### src/rtl/mem_access_ctrl.sv
// MEM-stage load/store sequencer: decodes one access into a word bus request and stalls until ack.
// Optional bus timeout enabled by defining MEM_TIMEOUT_EN (limit set by TIMEOUT_CYCLES).
`ifndef OP_LB
`define OP_LB  6'h20
`define OP_LH  6'h21
`define OP_LWL 6'h22
`define OP_LW  6'h23
`define OP_LBU 6'h24
`define OP_LHU 6'h25
`define OP_LWR 6'h26
`define OP_SB  6'h28
`define OP_SH  6'h29
`define OP_SWL 6'h2a
`define OP_SW  6'h2b
`define OP_SWR 6'h2e
`endif

module mem_access_ctrl #(
  parameter int TIMEOUT_CYCLES = 255
) (
  input  logic        i_clk,
  input  logic        i_rst,
  input  logic        i_valid,
  input  logic [5:0]  i_instr_op,
  input  logic [31:0] i_addr,
  input  logic [31:0] i_store_data,
  output logic        o_stall,
  output logic        o_done,
  output logic [31:0] o_rdata,
  output logic [1:0]  o_addr_low,
  output logic        o_addr_err,
  output logic        o_bus_err,
  output logic        o_bus_req,
  output logic        o_bus_we,
  output logic [31:0] o_bus_addr,
  output logic [3:0]  o_bus_be,
  output logic [31:0] o_bus_wdata,
  input  logic        i_bus_ack,
  input  logic [31:0] i_bus_rdata
);

  typedef enum logic [1:0] {ST_IDLE, ST_BUSY, ST_DONE} state_t;

  state_t      r_state;
  logic        r_done;
  logic [31:0] r_rdata;
  logic [1:0]  r_addr_low;
  logic        r_addr_err;
  logic        r_bus_req;
  logic        r_bus_we;
  logic [31:0] r_bus_addr;
  logic [3:0]  r_bus_be;
  logic [31:0] r_bus_wdata;

  logic        w_is_load;
  logic        w_is_store;
  logic        w_mem_op;
  logic        w_misaligned;
  logic [3:0]  w_be;
  logic [31:0] w_wdata;
  logic [1:0]  w_off;
  logic        w_timeout;

  assign w_off = i_addr[1:0];

  // Big-endian lanes: be[3] / wdata[31:24] correspond to byte offset 0.
  always_comb begin
    w_is_load    = 1'b0;
    w_is_store   = 1'b0;
    w_misaligned = 1'b0;
    w_be         = 4'b1111;
    w_wdata      = i_store_data;
    case (i_instr_op)
      `OP_LB, `OP_LBU, `OP_LWL, `OP_LWR: w_is_load = 1'b1;
      `OP_LH, `OP_LHU: begin
        w_is_load    = 1'b1;
        w_misaligned = w_off[0];
      end
      `OP_LW: begin
        w_is_load    = 1'b1;
        w_misaligned = |w_off;
      end
      `OP_SB: begin
        w_is_store = 1'b1;
        w_be       = 4'b1000 >> w_off;
        w_wdata    = {4{i_store_data[7:0]}};
      end
      `OP_SH: begin
        w_is_store   = 1'b1;
        w_misaligned = w_off[0];
        w_be         = w_off[1] ? 4'b0011 : 4'b1100;
        w_wdata      = {2{i_store_data[15:0]}};
      end
      `OP_SW: begin
        w_is_store   = 1'b1;
        w_misaligned = |w_off;
      end
      `OP_SWL: begin
        w_is_store = 1'b1;
        w_be       = 4'b1111 >> w_off;
        w_wdata    = i_store_data >> {w_off, 3'b000};
      end
      `OP_SWR: begin
        w_is_store = 1'b1;
        w_be       = ~(4'b0111 >> w_off);
        w_wdata    = i_store_data << {~w_off, 3'b000};
      end
      default: ;
    endcase
  end

  assign w_mem_op = w_is_load | w_is_store;
  assign o_stall  = ((r_state == ST_IDLE) & i_valid & w_mem_op) | (r_state == ST_BUSY);

`ifdef MEM_TIMEOUT_EN
  localparam int CNT_W = $clog2(TIMEOUT_CYCLES + 1);
  logic [CNT_W-1:0] r_cnt;
  logic             r_bus_err;
  // Fires on the BUSY cycle that would bring the no-ack count up to the limit.
  assign w_timeout = ((r_cnt + 1'b1) == CNT_W'(TIMEOUT_CYCLES));
  assign o_bus_err = r_bus_err;
`else
  logic w_unused_timeout;
  assign w_unused_timeout = ^TIMEOUT_CYCLES;
  assign w_timeout        = 1'b0;
  assign o_bus_err        = 1'b0;
`endif

  always_ff @(posedge i_clk) begin
    if (i_rst) begin
      r_state     <= ST_IDLE;
      r_done      <= 1'b0;
      r_rdata     <= '0;
      r_addr_low  <= '0;
      r_addr_err  <= 1'b0;
      r_bus_req   <= 1'b0;
      r_bus_we    <= 1'b0;
      r_bus_addr  <= '0;
      r_bus_be    <= '0;
      r_bus_wdata <= '0;
`ifdef MEM_TIMEOUT_EN
      r_cnt       <= '0;
      r_bus_err   <= 1'b0;
`endif
    end else begin
      case (r_state)
        ST_IDLE: begin
          if (i_valid && w_mem_op) begin
            r_addr_low <= w_off;
            if (w_misaligned) begin
              r_state    <= ST_DONE;
              r_done     <= 1'b1;
              r_addr_err <= 1'b1;
            end else begin
              r_state     <= ST_BUSY;
              r_bus_req   <= 1'b1;
              r_bus_we    <= w_is_store;
              r_bus_addr  <= {i_addr[31:2], 2'b00};
              r_bus_be    <= w_be;
              r_bus_wdata <= w_wdata;
`ifdef MEM_TIMEOUT_EN
              r_cnt       <= '0;
`endif
            end
          end
        end
        ST_BUSY: begin
          if (i_bus_ack) begin
            if (!r_bus_we) begin
              r_rdata <= i_bus_rdata;
            end
            r_bus_req <= 1'b0;
            r_done    <= 1'b1;
            r_state   <= ST_DONE;
          end else if (w_timeout) begin
            r_bus_req <= 1'b0;
            r_done    <= 1'b1;
            r_state   <= ST_DONE;
`ifdef MEM_TIMEOUT_EN
            r_bus_err <= 1'b1;
`endif
          end else begin
`ifdef MEM_TIMEOUT_EN
            r_cnt <= r_cnt + 1'b1;
`endif
          end
        end
        ST_DONE: begin
          r_done     <= 1'b0;
          r_addr_err <= 1'b0;
`ifdef MEM_TIMEOUT_EN
          r_bus_err  <= 1'b0;
`endif
          r_state    <= ST_IDLE;
        end
        default: r_state <= ST_IDLE;
      endcase
    end
  end

  assign o_done      = r_done;
  assign o_rdata     = r_rdata;
  assign o_addr_low  = r_addr_low;
  assign o_addr_err  = r_addr_err;
  assign o_bus_req   = r_bus_req;
  assign o_bus_we    = r_bus_we;
  assign o_bus_addr  = r_bus_addr;
  assign o_bus_be    = r_bus_be;
  assign o_bus_wdata = r_bus_wdata;

endmodule

### config.mk
export PLATFORM = asap7
export DESIGN_NAME = mem_access_ctrl
export DESIGN_NICKNAME = d
export VERILOG_FILES = /design/src/rtl/mem_access_ctrl.sv
export SDC_FILE = /design/constraint.sdc
export NUM_CORES = 1
export LEC_CHECK = 0
export BUFFER_PORTS_ARGS = -buffer_cell BUFx2_ASAP7_75t_R
export CORE_MARGIN = 0.75
export CORE_UTILIZATION = 50
export CORNER = BC
export DETAILED_ROUTE_END_ITERATION = 16
export HOLD_SLACK_MARGIN = 3.0
export PLACE_DENSITY_LB_ADDON = 0.08
export SLEW_MARGIN = 20
export SYNTH_ARGS = -nofsm -noshare
export SYNTH_HDL_FRONTEND = slang
export SYNTH_SLANG_ARGS = --single-unit
### constraint.sdc
# times in ps, capacitances in fF
create_clock -name i_clk -period 460 [get_ports i_clk]
set_input_delay 69 -clock i_clk [delete_from_list [all_inputs] [get_ports i_clk]]
set_output_delay 69 -clock i_clk [all_outputs]
set_load 10 [all_outputs]
### asap7_excerpts/config.mk
# Some lines of asap7/config.mk
# The design's config.mk overrides what is set with ?=.
export DONT_USE_CELLS          = *x1p*_ASAP7* *xp*_ASAP7*
export DONT_USE_CELLS          += SDF* ICG*
export MIN_ROUTING_LAYER       ?= M2
export MIN_CLK_ROUTING_LAYER   ?= M4
export MAX_ROUTING_LAYER       ?= M7
### asap7_excerpts/tech.lef
# Some lines of asap7/lef/asap7_tech_1x_201209.lef
LAYER M2
  TYPE ROUTING ;
  DIRECTION HORIZONTAL ;
  WIDTH 0.018 ;
  PITCH 0.045 0.036 ;
END M2
LAYER M3
  TYPE ROUTING ;
  DIRECTION VERTICAL ;
  PITCH 0.036 ;
  WIDTH 0.018 ;
END M3
LAYER M4
  TYPE ROUTING ;
  DIRECTION HORIZONTAL ;
  PITCH 0.048 ;
  WIDTH 0.024 ;
END M4
LAYER M5
  TYPE ROUTING ;
  DIRECTION VERTICAL ;
  PITCH 0.048 ;
  WIDTH 0.024 ;
END M5
LAYER M6
  TYPE ROUTING ;
  DIRECTION HORIZONTAL ;
  PITCH 0.064 ;
  WIDTH 0.032 ;
END M6
LAYER M7
  TYPE ROUTING ;
  DIRECTION VERTICAL ;
  PITCH 0.064 ;
  WIDTH 0.032 ;
  TYPE ROUTING ;
  DIRECTION VERTICAL ;
END M7
# Some lines of asap7/lef/asap7sc7p5t_28_R_1x_220121a.lef
SITE asap7sc7p5t
  CLASS CORE ;
  SIZE 0.054 BY 0.270 ;
END asap7sc7p5t
### asap7_excerpts/setRC.tcl
# Some lines of asap7/setRC.tcl
# Resistance in kohm and capacitance in fF, per um of wire. Final timing uses extracted values instead.
set_layer_rc -layer M2 -resistance 4.62311E-02 -capacitance 1.84542E-01
set_layer_rc -layer M3 -resistance 3.63251E-02 -capacitance 1.53955E-01
set_layer_rc -layer M4 -resistance 2.03083E-02 -capacitance 1.89434E-01
set_layer_rc -layer M5 -resistance 1.93005E-02 -capacitance 1.71593E-01
set_layer_rc -layer M6 -resistance 1.18619E-02 -capacitance 1.76146E-01
set_layer_rc -layer M7 -resistance 1.25311E-02 -capacitance 1.47030E-01
set_wire_rc -signal -resistance 3.23151E-02 -capacitance 1.73323E-01
set_wire_rc -clock -resistance 5.13971E-02 -capacitance 1.44549E-01
### asap7_excerpts/cells.lib
/* An excerpt, not the whole library; the values are those that the flow read. Cells: for some kinds
   of gate, the type with the most instances after synthesis of run 1. It also covers part of the
   worst setup path after layout of run 1. Delay tables are given for some arcs of that path, cut to
   the rows and columns near its slews and loads. Of an arc's conditions, only those that set its
   delay on the path are kept. Further tables are examples, with their first few index points only.
   Units and nominal conditions, the same in each file, are given once. Other cells, attributes and
   tables are omitted. */
/* asap7/lib/NLDM/asap7sc7p5t_AO_RVT_FF_nldm_211120.lib.gz */
library (asap7sc7p5t_AO_RVT_FF_nldm_211120) {
  delay_model : table_lookup;
  capacitive_load_unit (1,ff);
  leakage_power_unit : "1pW";
  time_unit : "1ps";
  voltage_unit : "1V";
  input_threshold_pct_fall : 50;
  input_threshold_pct_rise : 50;
  nom_temperature : 0;
  nom_voltage : 0.77;
  output_threshold_pct_fall : 50;
  output_threshold_pct_rise : 50;
  slew_lower_threshold_pct_fall : 10;
  slew_lower_threshold_pct_rise : 10;
  slew_upper_threshold_pct_fall : 90;
  slew_upper_threshold_pct_rise : 90;
  operating_conditions (PVT_0P77V_0C) {
    process : 1;
    temperature : 0;
    voltage : 0.77;
  }
  cell (AO21x1_ASAP7_75t_R) {
    area : 0.08748;
    leakage_power () {
      value : 82.0151;
    }
    pin (Y) {
      direction : output;
      function : "(A1 * A2) + (B)";
      max_capacitance : 46.08;
    }
    pin (A1) {
      direction : input;
      capacitance : 0.620008;
    }
    pin (A2) {
      direction : input;
      capacitance : 0.634173;
    }
    pin (B) {
      direction : input;
      capacitance : 0.634463;
    }
  }
}
/* asap7/lib/NLDM/asap7sc7p5t_INVBUF_RVT_FF_nldm_220122.lib.gz */
library (asap7sc7p5t_INVBUF_RVT_FF_nldm_211120) {
  lu_table_template (delay_template_7x7_x1) {
    variable_1 : input_net_transition;
    variable_2 : total_output_net_capacitance;
  }
  cell (BUFx2_ASAP7_75t_R) {
    area : 0.0729;
    pin (Y) {
      direction : output;
      function : "A";
      max_capacitance : 92.16;
      timing () {
        related_pin : "A";
        timing_sense : positive_unate;
        timing_type : combinational;
        cell_rise (delay_template_7x7_x1) {
          index_1 ("5, 10, 20");
          index_2 ("2.88, 5.76, 11.52, 23.04");
          values ( \
            "15.1458, 19.2469, 27.0069, 42.2618", \
            "16.6819, 20.7855, 28.5441, 43.7948", \
            "19.4002, 23.4934, 31.2509, 46.5124" \
          );
        }
      }
    }
    pin (A) {
      direction : input;
      capacitance : 0.577042;
    }
  }
  cell (INVx1_ASAP7_75t_R) {
    area : 0.04374;
    leakage_power () {
      value : 32.6162;
    }
    pin (Y) {
      direction : output;
      function : "!A";
      max_capacitance : 46.08;
    }
    pin (A) {
      direction : input;
      capacitance : 0.683716;
    }
  }
}
/* asap7/lib/NLDM/asap7sc7p5t_OA_RVT_FF_nldm_211120.lib.gz */
library (asap7sc7p5t_OA_RVT_FF_nldm_211120) {
  lu_table_template (delay_template_7x7_x1) {
    variable_1 : input_net_transition;
    variable_2 : total_output_net_capacitance;
  }
  cell (OA211x2_ASAP7_75t_R) {
    area : 0.11664;
    leakage_power () {
      value : 109.87;
    }
    pin (Y) {
      direction : output;
      function : "(A1 * B * C) + (A2 * B * C)";
      max_capacitance : 92.16;
    }
    pin (A1) {
      direction : input;
      capacitance : 0.541166;
    }
    pin (A2) {
      direction : input;
      capacitance : 0.570419;
    }
    pin (B) {
      direction : input;
      capacitance : 0.437017;
    }
    pin (C) {
      direction : input;
      capacitance : 0.447261;
    }
  }
  cell (OA21x2_ASAP7_75t_R) {
    area : 0.10206;
    pin (Y) {
      direction : output;
      function : "(A1 * B) + (A2 * B)";
      max_capacitance : 92.16;
      timing () {
        related_pin : "B";
        timing_sense : positive_unate;
        timing_type : combinational;
        when : "(A1 * !A2)";
        cell_rise (delay_template_7x7_x1) {
          index_1 ("10, 20, 40");
          index_2 ("23.04, 46.08");
          values ( \
            "47.3849, 77.8255", \
            "49.1643, 79.6105", \
            "52.1936, 82.6403" \
          );
        }
      }
    }
    pin (A1) {
      direction : input;
      capacitance : 0.618357;
    }
    pin (A2) {
      direction : input;
      capacitance : 0.64849;
    }
    pin (B) {
      direction : input;
      capacitance : 0.636321;
    }
  }
}
/* asap7/lib/NLDM/asap7sc7p5t_SIMPLE_RVT_FF_nldm_211120.lib.gz */
library (asap7sc7p5t_SIMPLE_RVT_FF_nldm_250407) {
  lu_table_template (delay_template_7x7) {
    variable_1 : input_net_transition;
    variable_2 : total_output_net_capacitance;
  }
  cell (AND5x1_ASAP7_75t_R) {
    area : 0.11664;
    pin (Y) {
      direction : output;
      function : "(A * B * C * D * E)";
      max_capacitance : 368.64;
      timing () {
        related_pin : "A";
        timing_sense : positive_unate;
        timing_type : combinational;
        cell_rise (delay_template_7x7) {
          index_1 ("40, 80");
          index_2 ("5.76, 11.52");
          values ( \
            "46.6316, 62.6199", \
            "52.1097, 68.4059" \
          );
        }
      }
    }
    pin (A) {
      direction : input;
      capacitance : 0.565781;
    }
    pin (B) {
      direction : input;
      capacitance : 0.521039;
    }
    pin (C) {
      direction : input;
      capacitance : 0.519626;
    }
    pin (D) {
      direction : input;
      capacitance : 0.519304;
    }
    pin (E) {
      direction : input;
      capacitance : 0.560405;
    }
  }
  cell (NAND2x1_ASAP7_75t_R) {
    area : 0.08748;
    cell_leakage_power : 73.0228;
    leakage_power () {
      value : 73.0228;
    }
    pin (Y) {
      direction : output;
      function : "(!A) + (!B)";
      max_capacitance : 46.08;
    }
    pin (A) {
      direction : input;
      capacitance : 1.07898;
    }
    pin (B) {
      direction : input;
      capacitance : 1.08055;
    }
  }
  cell (OR2x2_ASAP7_75t_R) {
    area : 0.08748;
    pin (Y) {
      direction : output;
      function : "(A) + (B)";
      max_capacitance : 92.16;
      timing () {
        related_pin : "A";
        timing_sense : positive_unate;
        timing_type : combinational;
        cell_rise (delay_template_7x7) {
          index_1 ("40, 80, 160, 320");
          index_2 ("1.44, 2.88, 5.76");
          values ( \
            "23.0483, 25.4439, 29.649", \
            "28.7377, 31.2608, 35.5156", \
            "36.1603, 38.9041, 43.3287", \
            "45.8217, 48.9425, 53.7418" \
          );
        }
      }
    }
    pin (A) {
      direction : input;
      capacitance : 0.574119;
    }
    pin (B) {
      direction : input;
      capacitance : 0.572042;
    }
  }
}
/* asap7/lib/NLDM/asap7sc7p5t_SEQ_RVT_FF_nldm_220123.lib */
library (asap7sc7p5t_SEQ_RVT_FF_nldm_220123) {
  lu_table_template (delay_template_7x7) {
    variable_1 : input_net_transition;
    variable_2 : total_output_net_capacitance;
  }
  power_lut_template (passive_power_template_7x1) {
    variable_1 : input_transition_time;
  }
  cell (DFFHQNx1_ASAP7_75t_R) {
    area : 0.2916;
    leakage_power () {
      value : 150.698;
    }
    pin (QN) {
      direction : output;
      function : "IQN";
      max_capacitance : 46.08;
      timing () {
        related_pin : "CLK";
        timing_sense : non_unate;
        timing_type : rising_edge;
        cell_rise (delay_template_7x7) {
          index_1 ("20, 40");
          index_2 ("1.44, 2.88, 5.76");
          values ( \
            "41.225, 46.6707, 55.7888", \
            "44.9369, 50.3807, 59.4977" \
          );
        }
      }
    }
    pin (CLK) {
      direction : input;
      capacitance : 0.52201;
      internal_power () {
        when : "(!D * !QN)";
        fall_power (passive_power_template_7x1) {
          index_1 ("5, 10");
          values ( \
            "0.729938, 0.724046" \
          );
        }
      }
    }
    pin (D) {
      direction : input;
      capacitance : 0.62135;
    }
    ff (IQN,IQNN) {
      clocked_on : "CLK";
      next_state : "!D";
    }
  }
}
# == The excerpt's cells in the synthesized netlist of run 1 ==
# synth_cell_usage
lib_cell,count,total_area_um2
INVx1,139,6.080
DFFHQNx1,106,30.910
OA211x2,94,10.964
NAND2x1,76,6.648
AO21x1,74,6.474
BUFx2,49,3.572
OA21x2,44,4.491
AND5x1,4,0.467
OR2x2,2,0.175
other types (24),160,18.531
all cells,748,88.311

# == Cell delays on the worst setup path of the routed design of run 1 ==
# Extracted parasitics: loads include the wires, and delays are computed at the effective capacitance, not at the whole load.
# layout_path_start
kind,reg2out
launch_clk_at_ps,49.9
# layout_path_arcs
lib_cell,arc,edges,wire_delay_in_ps,input_transition_ps,load_fF,cell_delay_ps,t_out_ps
DFFHQNx1,CLK -> QN,rise -> rise,0.0,22.9,5.32,54.7,104.6
AND5x1,A -> Y,rise -> rise,0.2,40.7,2.12,36.6,141.3
OA21x2,B -> Y,rise -> rise,0.1,20.5,30.71,56.1,197.5
OR2x2,A -> Y,rise -> rise,6.0,103.8,0.81,29.8,233.4
BUFx2,A -> Y,rise -> rise,0.1,8.8,10.12,25.9,259.3
# layout_capture
arrival_time_ps,260.1
required_time_ps,391.0
path_slack_ps,130.9

==> metrics.txt, run 1 <==
status=finished clean; CP endpoint kind=output port; Synth Register Bits=106; starting density of the core=0.5151; Mapped Cells=748; WP data arrival=260 ps; Hold Crit Class=in -> reg; RSZ-0062 raised after global routing=no; Remaining DRCs=0; total iterations of the first detailed-routing run=4; vias per std cell=7.313; I/O Buffers=210; Routed wire per std cell=2.161 um; type of origin of the critical path=flop; Top Ports=214; setup TNS=0 ps; die area=218.7 um2; top layer in use=M5; Routed WL=2198 um; Worst-Skew Late Latency=50 ps; Power Density=between 7000 and 8000 mW/mm2; Synth area leader=DFFHQNx1; Routed M3 length=1022 um; Mapped Area=88.31 um2; DR iter-0 viols=220; CTS tree=built; ant diodes=0; Post-CTS Hold Fix Bufs=0; Top FF cell, synth=DFFHQNx1; Ys Warns=1; maximum vdd drop=2.153 mV; clock tree buffer depth=2; largest fanout on the critical path=38; Die Span X=14.79 um; Fin. Hold Viols=0; post-layout util=0.6084; wire length on M4=266 um; Setup CP Type=reg -> out; Max Fclk=between 3000 and 4000 MHz; Rows=48; adder-cell area share of the yosys netlist=0.001486; root buf cell=BUFx4; Worst-path clk slew=25 ps; antenna-violating nets left=0; Synth Area per Inst=roughly 0.12 um2; FFs w/ async S/R, synth=0; wl on M2=794 um; CTS sink cnt=106; routed via count=7437; synthesis-to-finish area growth=18.13%; fraction of layout cells with a size suffix above 1=0.4506; Pleak=64.18 nW; Core ar.=around 170 um2; xor and xnor fraction of the mapped netlist area=0; largest net degree at the start of global routing=65; # fillers=1006; final worst slack=~130 ps; Netlist cell types=33; main combinational cell family by area after synthesis=compound AO/OA/AOI/OAI gates; Simple-Gate Fraction of Synth Area=0.1583; clk_skew=3.085 ps; vias in the first global route=7005; Worst slew margin=0.3109; top cell type's share of synthesized area=0.3500; Final setup viols=0; GRT Total Usage=0.1225; WP data required=391 ps; first-pass GRT wire length=3388 um; chip height=approximately 15 um; CTS Buf Count=9; Detailed Place HPWL=1588 um; total power=0.7877 mW; post-synthesis sequential area ratio=0.3500; PostCTS Resize Cnt=0; dpl ws=109.6 ps; top cells by area in the synthesized netlist=DFFHQNx1, OA211x2, NAND2x1, AO21x1, INVx1; nets@finish=1022; Worst-Margin Slew=220.5 ps; RePlAce Congestion=0.5706; minimum clock period=329.1 ps; post-CTS setup buffer count=0; H-tree levels=3; period utilisation layout=0.7153; Max Cap Viol=0; compound-gate portion of the synthesized area=0.3668; max-slew violation count=0; Overflow after GRT=0
==> final timing paths <==
check,to,cells after the start,slack [ps],from
worst max-delay path,o_stall,4,131,r_state[0]$_SDFFE_PP0P_
worst min-delay path,o_rdata[2]$_SDFFE_PP0P_,2,35,i_bus_rdata[2]
worst max register to register,o_bus_req$_SDFFE_PP0P_,5,161,r_state[0]$_SDFFE_PP0P_
worst min register to register,o_bus_be[3]$_SDFFE_PP0P_,1,41,o_bus_be[3]$_SDFFE_PP0P_
==> sequential cells by signal, summed over array words and instances, names as in the netlist <==
| signal | count |
|---|---|
| o_bus_addr | 30 |
| o_bus_req | 1 |
| o_bus_we | 1 |
| o_done | 1 |
| o_bus_be | 4 |
| o_bus_wdata | 32 |
| r_state | 2 |
| o_rdata | 32 |
| o_addr_low | 2 |
| o_addr_err | 1 |
==> area by class of cell <==
class	count	area, um2	area share
multi-input combinational	441	46.52	0.4460
sequential	106	30.91	0.2963
timing repair buffer	215	15.86	0.1521
inverter	140	6.138	0.05884
tap	96	2.799	0.02683
clock buffer	13	1.385	0.01328
clock inverter	3	0.5686	0.005451
tie	3	0.1312	0.001258
==> layer usage <==
layer / up-vias / track usage
M7: - / 0
M6: 0 / 0
M5: 0 / 0.04329
M4: 141 / 0.03927
M3: 572 / 0.2396
M2: 3836 / 0.2758
M1: 2888 / -
==> cell usage after synthesis (all sizes together) (4+ instances only) <==
master and number:
OAI21 16, OA21 44, AND4 4, OA211 94, INV 140, AO222 8
AO21 74, BUF 60, OA22 4, NOR2 4, OR3 21, AND3 8
AND2 28, DFFHQN 106, NAND2 77, AOI211 17, OR4 4, AO32 5
AOI21 13, AO22 8, AND5 4
==> critical path, stage by stage, from the launching register on <==
cell and delay (ps):
DFFHQNx1 55, AND5x1 37, OA21x2 56, OR2x2 30, BUFx2 26
==> logic make-up after synthesis <==
logic type                 after synthesis
adders and majority gates                1
buffers and inverters                  200
other                                    1
AOI/OAI and AO/OA                      286
and+or+nand+nor                        154
DFF                                    106
==> cells in the final DEF, fill, tap and decap left out, drive strengths merged <==
cell,netlist,routed
AND2,28,28
AND3,8,8
AND4,4,4
AND5,4,4
AO21,74,74
AO22,8,8
AO222,8,8
AO32,5,5
AOI21,13,13
AOI211,17,17
AOI22,2,2
AOI221,1,1
BUF,60,228
CKINVDC,0,1
DFFHQN,106,106
INV,140,142
MAJ,1,1
NAND2,77,77
NAND3,1,1
NOR2,4,4
OA21,44,44
OA211,94,94
OA22,4,4
OAI21,16,16
OR2,2,2
OR3,21,21
OR4,4,4
OR5,1,1
TIELO,1,3
==> report_power, final <==
| group | internal, mW | total (mW) | switching, mW |
|---|---|---|---|
| clock network | 0.0747 | 0.201 | 0.126 |
| registers | 0.366 | 0.373 | 0.00655 |
| logic | 0.0842 | 0.214 | 0.130 |
| total | 0.525 | 0.788 | 0.263 |
==> per-stage QoR <==
step | hold slack, ps | std cells | area (um2)
2_1_floorplan | 39.04 | 750 | 88.40
3_3_place_gp | 40.46 | 1001 | 102.4
3_5_place_dp | 40.37 | 1001 | 102.4
4_1_cts | 34.35 | 1017 | 104.3
5_1_grt | 32.20 | 1017 | 104.3
6_report | 35.00 | 1017 | 104.3
(Power assumes the default switching activity.)
==> run 2, diff against run 1 <==
clock period = 310 ps   (was 460 ps; I/O delays follow)
==> run 2 against run 1 <==
  * Critical path type unchanged
  * Cell area grew 1.7%
  * Total power grew 61%
  * Die area is the same
  * Largest power group unchanged
==> metrics.txt, run 2 (same netlist as run 1, synthesis figures left out) <==
largest net degree at the start of global routing=56 (was 65); clock tree buffer depth=2 (unchanged); first-pass GRT wire length=3413 um (was 3388 um); multi-input logic area=46.52 um2 (unchanged); CP max-delay cell=DFFHQNx1 (was OA21x2); vias in the first global route=7081 (was 7005); setup TNS=0 ps (unchanged); post-placement cell count=1010 (was 1001); Die Span X=14.79 um (unchanged); Max Cap Viol=0 (unchanged); post-CTS setup buffer count=0 (unchanged); Top Ports=214 (unchanged); PostCTS Resize Cnt=0 (unchanged); Worst slew margin=0.6512 (was 0.3109); I/O Buffers=210 (unchanged); R2R setup slack=63 ps (was 161 ps); total iterations of the first detailed-routing run=4 (unchanged); antenna-violating nets left=0 (unchanged); RSZ-0062 raised after global routing=no (unchanged); GRT Total Usage=0.1233 (was 0.1225); Overflow after GRT=0 (unchanged); chip height=14.79 um (unchanged); Routed M3 length=1029 um (was 1022 um); CTS Buf Count=9 (unchanged); nets@finish=1031 (was 1022); post-route insts no fill=1026 (was 1017); Reg area=30.91 um2 (unchanged); most frequent cells in the layout=BUFx2, INVx1, DFFHQNx1 (unchanged); root buf cell=BUFx4 (unchanged); Top Family by Delay on Critical Path=simple AND/OR/NAND/NOR gates (unchanged); routed via count=7521 (was 7437); Max Fclk=3670 MHz; Routed wire per std cell=2.168 um (was 2.161 um); Detailed Place HPWL=1636 um (was 1588 um); worst path bufs/invs=1 (unchanged); die area=218.7 um2 (unchanged); starting density of the core=0.5151 (unchanged); Critical Path, Cell by Cell=AND5x1 -> OA21x2 -> OR2x2 -> BUFx2 (unchanged); largest fanout on the critical path=11 (was 38); # fillers=1022 (was 1006); commonest non-fill, non-tap cell in the layout=BUFx2 (unchanged); clk_skew=3.613 ps (was 3.085 ps); top layer in use=M5 (unchanged); max-slew violation count=0 (unchanged); wl on M2=787 um (was 794 um); Hold Crit Class=in -> reg (unchanged); CTS tree=built (unchanged); Fin. Hold Viols=0 (unchanged); Core ar.=171.5 um2 (unchanged); Power Density=11920 mW/mm2 (was 7551 mW/mm2); vias per std cell=7.330 (was 7.313); Worst-Margin Slew=111.6 ps (was 220.5 ps); Min Hold Slack=12.29 ps (was 35.00 ps); Routed WL=2224 um (was 2198 um); period utilisation layout=0.8790; CTS sink cnt=106 (unchanged); H-tree levels=3 (unchanged); minimum clock period=~270 ps; WP data arrival=226 ps (was 260 ps); CP endpoint kind=output port (unchanged); status=finished clean (unchanged); type of origin of the critical path=flop (unchanged); Setup CP Type=reg -> out (unchanged); RePlAce Congestion=0.5708 (was 0.5706); Worst-Skew Late Latency=51 ps (was 50 ps); Post-CTS Hold Fix Bufs=0 (unchanged); maximum vdd drop=4.102 mV (was 2.153 mV); synthesis-to-finish area growth=20.18% (was 18.13%); fraction of layout cells with a size suffix above 1=0.4559 (was 0.4506); CP max stage delay=55 ps (was 56 ps); WP data required=264 ps (was 391 ps); Pleak=66.23 nW (was 64.18 nW); DR iter-0 viols=226 (was 220); ant diodes=0 (unchanged); Remaining DRCs=0 (unchanged); wire length on M4=283 um (was 266 um); Worst-path clk slew=25 ps (about the same); Final setup viols=0 (unchanged); Rows=48 (unchanged)
run 2: power by group:
group	switching [mW]	total [mW]	internal, mW
registers	0.00974	0.553	0.543
clock network	0.201	0.393	0.192
logic	0.194	0.319	0.125
total	0.405	1.27	0.860
run 2: final cells by class:
type                    count  share of cell area
clock inverters             4            0.008380
flip-flops and latches    106              0.2912
multi-input cells         441              0.4384
repair buffers            224              0.1574
inverters                 140             0.05784
well taps                  96             0.02638
clock buffers              12             0.01910
tie cells                   3            0.001236
run 2: stage by stage:
step | instance area, um2 | power (mW) | setup slack, ps | utilization
2_1_floorplan | 88.40 | 0.8182 | 74.96 | -
3_3_place_gp | 103.2 | 0.8891 | 44.98 | 0.6020
3_5_place_dp | 103.2 | 0.8919 | 40.84 | 0.6020
4_1_cts | 106.1 | 1.267 | 35.94 | 0.6190
5_1_grt | 106.1 | 1.295 | 26.89 | 0.6190
6_report | 106.1 | 1.265 | 37.52 | 0.6190
run 2: per-layer routing:
metal  up-vias  GRT usage
M7           -          0
M6           0          0
M5           0    0.04715
M4         138    0.03964
M3         551     0.2411
M2        3926     0.2740
M1        2906          -
run 2: worst register-to-register path, stage delays in order, from the launching register on:
cell	delay [ps]
DFFHQNx1	55
AND5x1	37
OA21x2	34
NAND2x2	25
BUFx3	39
OA211x2	43
NOR2x1	7
run 2: final timing paths:
kind         cells after the start                         from                     endpoint
min                              2                    i_addr[9]   o_bus_addr[9]$_SDFFE_PP0P_
min reg2reg                      1  o_bus_wdata[0]$_SDFFE_PP0P_  o_bus_wdata[0]$_SDFFE_PP0P_
max reg2reg                      6      r_state[0]$_SDFFE_PP0P_       o_bus_req$_SDFFE_PP0P_
max                              4      r_state[0]$_SDFFE_PP0P_                      o_stall
==> run 3, diff against run 2 <==
ABC_AREA = 1   (was default)
CELL_PAD_IN_SITES_DETAIL_PLACEMENT = 0   (was default)
CELL_PAD_IN_SITES_GLOBAL_PLACEMENT = 2   (was default)
CORE_UTILIZATION = 33   (was 50)
==> run 3 against run 2 <==
  * Clock power fell by 24%
  * Sequential share of layout area decreased by 3.5 points
  * Fmax increased by 12%
  * Critical path type is now in -> out
  * Largest power group unchanged
==> metrics.txt, run 3 <==
Worst-Margin Slew=117.4 ps (was 111.6 ps); WP data required=264 ps (about the same); first-pass GRT wire length=3927 um (was 3413 um); nets@finish=1182 (was 1031); CTS tree=built (unchanged); starting density of the core=0.3324 (was 0.5151); status=finished clean (unchanged); Worst slew margin=0.6331 (was 0.6512); Remaining DRCs=0 (unchanged); Detailed Place HPWL=1971 um (was 1636 um); cell area after placement=118.9 um2 (was 103.2 um2); PostCTS Resize Cnt=0 (unchanged); wl on M2=1116 um (was 787 um); FFs w/ async S/R, synth=0 (unchanged); largest fanout on the critical path=6 (was 11); Routed WL=2595 um (was 2224 um); Final setup viols=0 (unchanged); post-layout util=0.3900 (was 0.6190); root buf cell=BUFx4 (unchanged); post-CTS setup buffer count=0 (unchanged); most frequent cells in the layout=BUFx2, NAND2x1, INVx1 (was BUFx2, INVx1, DFFHQNx1); cell with the most instances after synthesis=NAND2x1 (was INVx1); vias in the first global route=7299 (was 7081); CTS sink cnt=106 (unchanged); GRT Total Usage=0.08591 (was 0.1233); Setup CP Type=in -> out (was reg -> out); Min Hold Slack=6.541 ps (was 12.29 ps); CTS Buf Count=9 (unchanged); Pleak=71.46 nW (was 66.23 nW); fraction of layout cells with a size suffix above 1=0.2951 (was 0.4559); Power Density=10000 mW/mm2 (was 11920 mW/mm2); Simple-Gate Fraction of Synth Area=0.2907 (was 0.1583); clock tree buffer depth=2 (unchanged); CP endpoint kind=output port (unchanged); xor and xnor fraction of the mapped netlist area=0 (unchanged); Die Span X=19.17 um (was 14.79 um); largest net degree at the start of global routing=49 (was 56); synthesis-to-finish area growth=17.32% (was 20.18%); top cells by area in the synthesized netlist=DFFHQNx1, NAND2x1, OAI21x1, NOR2x1, AOI21x1 (was DFFHQNx1, OA211x2, NAND2x1, AO21x1, INVx1); Fin. Hold Viols=0 (unchanged); Post-CTS Hold Fix Bufs=0 (unchanged); Routed wire per std cell=2.143 um (was 2.168 um); Mapped Cells=894 (was 748); commonest non-fill, non-tap cell in the layout=BUFx2 (unchanged); adder-cell area share of the yosys netlist=0 (was 0.001486); Worst-Skew Late Latency=50 ps (was 51 ps); Ys Warns=1 (unchanged); Rows=65 (was 48); Max Cap Viol=0 (unchanged); Synth Area per Inst=0.1152 um2 (was 0.1181 um2); chip height=19.17 um (was 14.79 um); commonest cells in the netlist=NAND2x1, INVx1, DFFHQNx1, NOR2x1, OAI21x1 (was INVx1, DFFHQNx1, OA211x2, NAND2x1, AO21x1); RePlAce Congestion=0.5581 (was 0.5708); compound-gate portion of the synthesized area=0.2923 (was 0.3668); Overflow after GRT=0 (unchanged); CP max-delay cell=BUFx2 (was DFFHQNx1); maximum vdd drop=2.530 mV (was 4.102 mV); wire length on M4=183 um (was 283 um); Critical Path, Cell by Cell=BUFx2 -> INVx2 -> NAND2x2 -> NOR2x2 -> AOI21x1 -> AOI21x1 -> AO21x1 -> BUFx2 (was AND5x1 -> OA21x2 -> OR2x2 -> BUFx2); Netlist cell types=29 (was 33); H-tree levels=3 (unchanged); # fillers=1706 (was 1022); Synth area leader=DFFHQNx1 (unchanged); die area=367.4 um2 (was 218.7 um2); WP data arrival=197 ps (was 226 ps); top cell type's share of synthesized area=0.3001 (was 0.3500); Synth Register Bits=106 (unchanged); ant diodes=0 (unchanged); Top Ports=214 (unchanged); antenna-violating nets left=0 (unchanged); Hold Crit Class=in -> reg (unchanged); max-slew violation count=0 (unchanged); worst path bufs/invs=3 (was 1); final instance area=120.9 um2 (was 106.1 um2); Max Fclk=4104 MHz (was 3670 MHz); period utilisation layout=0.7861 (was 0.8790); post-synthesis sequential area ratio=0.3001 (was 0.3500); vias per std cell=6.457 (was 7.330); Worst-path clk slew=24 ps (was 25 ps); type of origin of the critical path=input port (was flop); minimum clock period=243.7 ps (was 272.5 ps); total power=1.209 mW (was 1.265 mW); DR iter-0 viols=91 (was 226); Core ar.=309.9 um2 (was 171.5 um2); Top FF cell, synth=DFFHQNx1 (unchanged); setup TNS=0 ps (unchanged); routed via count=7819 (was 7521); total iterations of the first detailed-routing run=4 (unchanged); Routed M3 length=1182 um (was 1029 um); I/O Buffers=210 (unchanged); clk_skew=3.412 ps (was 3.613 ps); RSZ-0062 raised after global routing=no (unchanged); CP max stage delay=26 ps (was 55 ps); Mapped Area=103.0 um2 (was 88.31 um2); main combinational cell family by area after synthesis=compound AO/OA/AOI/OAI gates (unchanged); Top Family by Delay on Critical Path=compound AO/OA/AOI/OAI gates (was simple AND/OR/NAND/NOR gates)
## run 3: cell types whose count changed after synthesis, sizes merged, moves of 21 or more
cell,change
OAI21,+67
OA21,-37
AO21,-29
OA211,-62
OR3,-21
AOI21,+59
NAND2,+76
NOR2,+110
## run 3: logic make-up (layout without fill, tap and decap cells)
group | Yosys count | count (layout)
AND/OR/NAND/NOR | 317 | 317
AO/OA/AOI/OAI | 262 | 262
buffers and inverters | 208 | 393
flip-flops | 106 | 106
other | 1 | 3
## run 3: final cells by class
type                       count  area, um2  share of cell area
multi-input combinational    579      60.07              0.4970
sequential                   106      30.91              0.2558
timing repair buffer         228      17.41              0.1440
inverter                     149      6.634             0.05489
tap                          130      3.791             0.03137
clock buffer                  14      1.487             0.01231
clock inverter                 2     0.4228            0.003499
tie                            3     0.1312            0.001086
## run 3: worst reg2reg max path, stage delays in order, from the launching register on
cell and delay [ps]:
DFFHQNx1 56, AND2x2 31, INVx1 17, NOR2x1 20, NAND2x2 28, BUFx3 36, NOR3x1 33, NOR2x1 9
## run 3: final timing paths
path,startpoint,to,slack (ps),cells after the start
setup / recovery,i_instr_op[2],o_stall,66,8
hold / removal,i_addr[4],o_bus_addr[4]$_SDFFE_PP0P_,7,3
setup reg to reg,r_state[0]$_SDFFE_PP0P_,o_bus_wdata[27]$_SDFFE_PP0P_,74,7
hold reg to reg,o_bus_addr[24]$_SDFFE_PP0P_,o_bus_addr[24]$_SDFFE_PP0P_,36,1
## run 3: per-stage QoR
step	worst slack, ps	std cells
3_5_place_dp	42.40	1195
5_1_grt	61.14	1211
2_1_floorplan	95.50	896
3_3_place_gp	44.43	1195
6_report	66.31	1211
4_1_cts	67.31	1211
## run 3: layer usage
| layer | GRT usage | part of all wire | up-vias |
|---|---|---|---|
| M7 | 0 | 0 | - |
| M6 | 0 | 0 | 0 |
| M5 | 0.02660 | 0.043 | 0 |
| M4 | 0.02228 | 0.071 | 120 |
| M3 | 0.1648 | 0.46 | 392 |
| M2 | 0.2051 | 0.43 | 4111 |
| M1 | - | - | 3196 |
## run 3: report_power, final
group	total (mW)	switching, mW	internal (mW)
registers	0.560	0.0143	0.546
logic	0.351	0.238	0.113
clock network	0.298	0.180	0.118
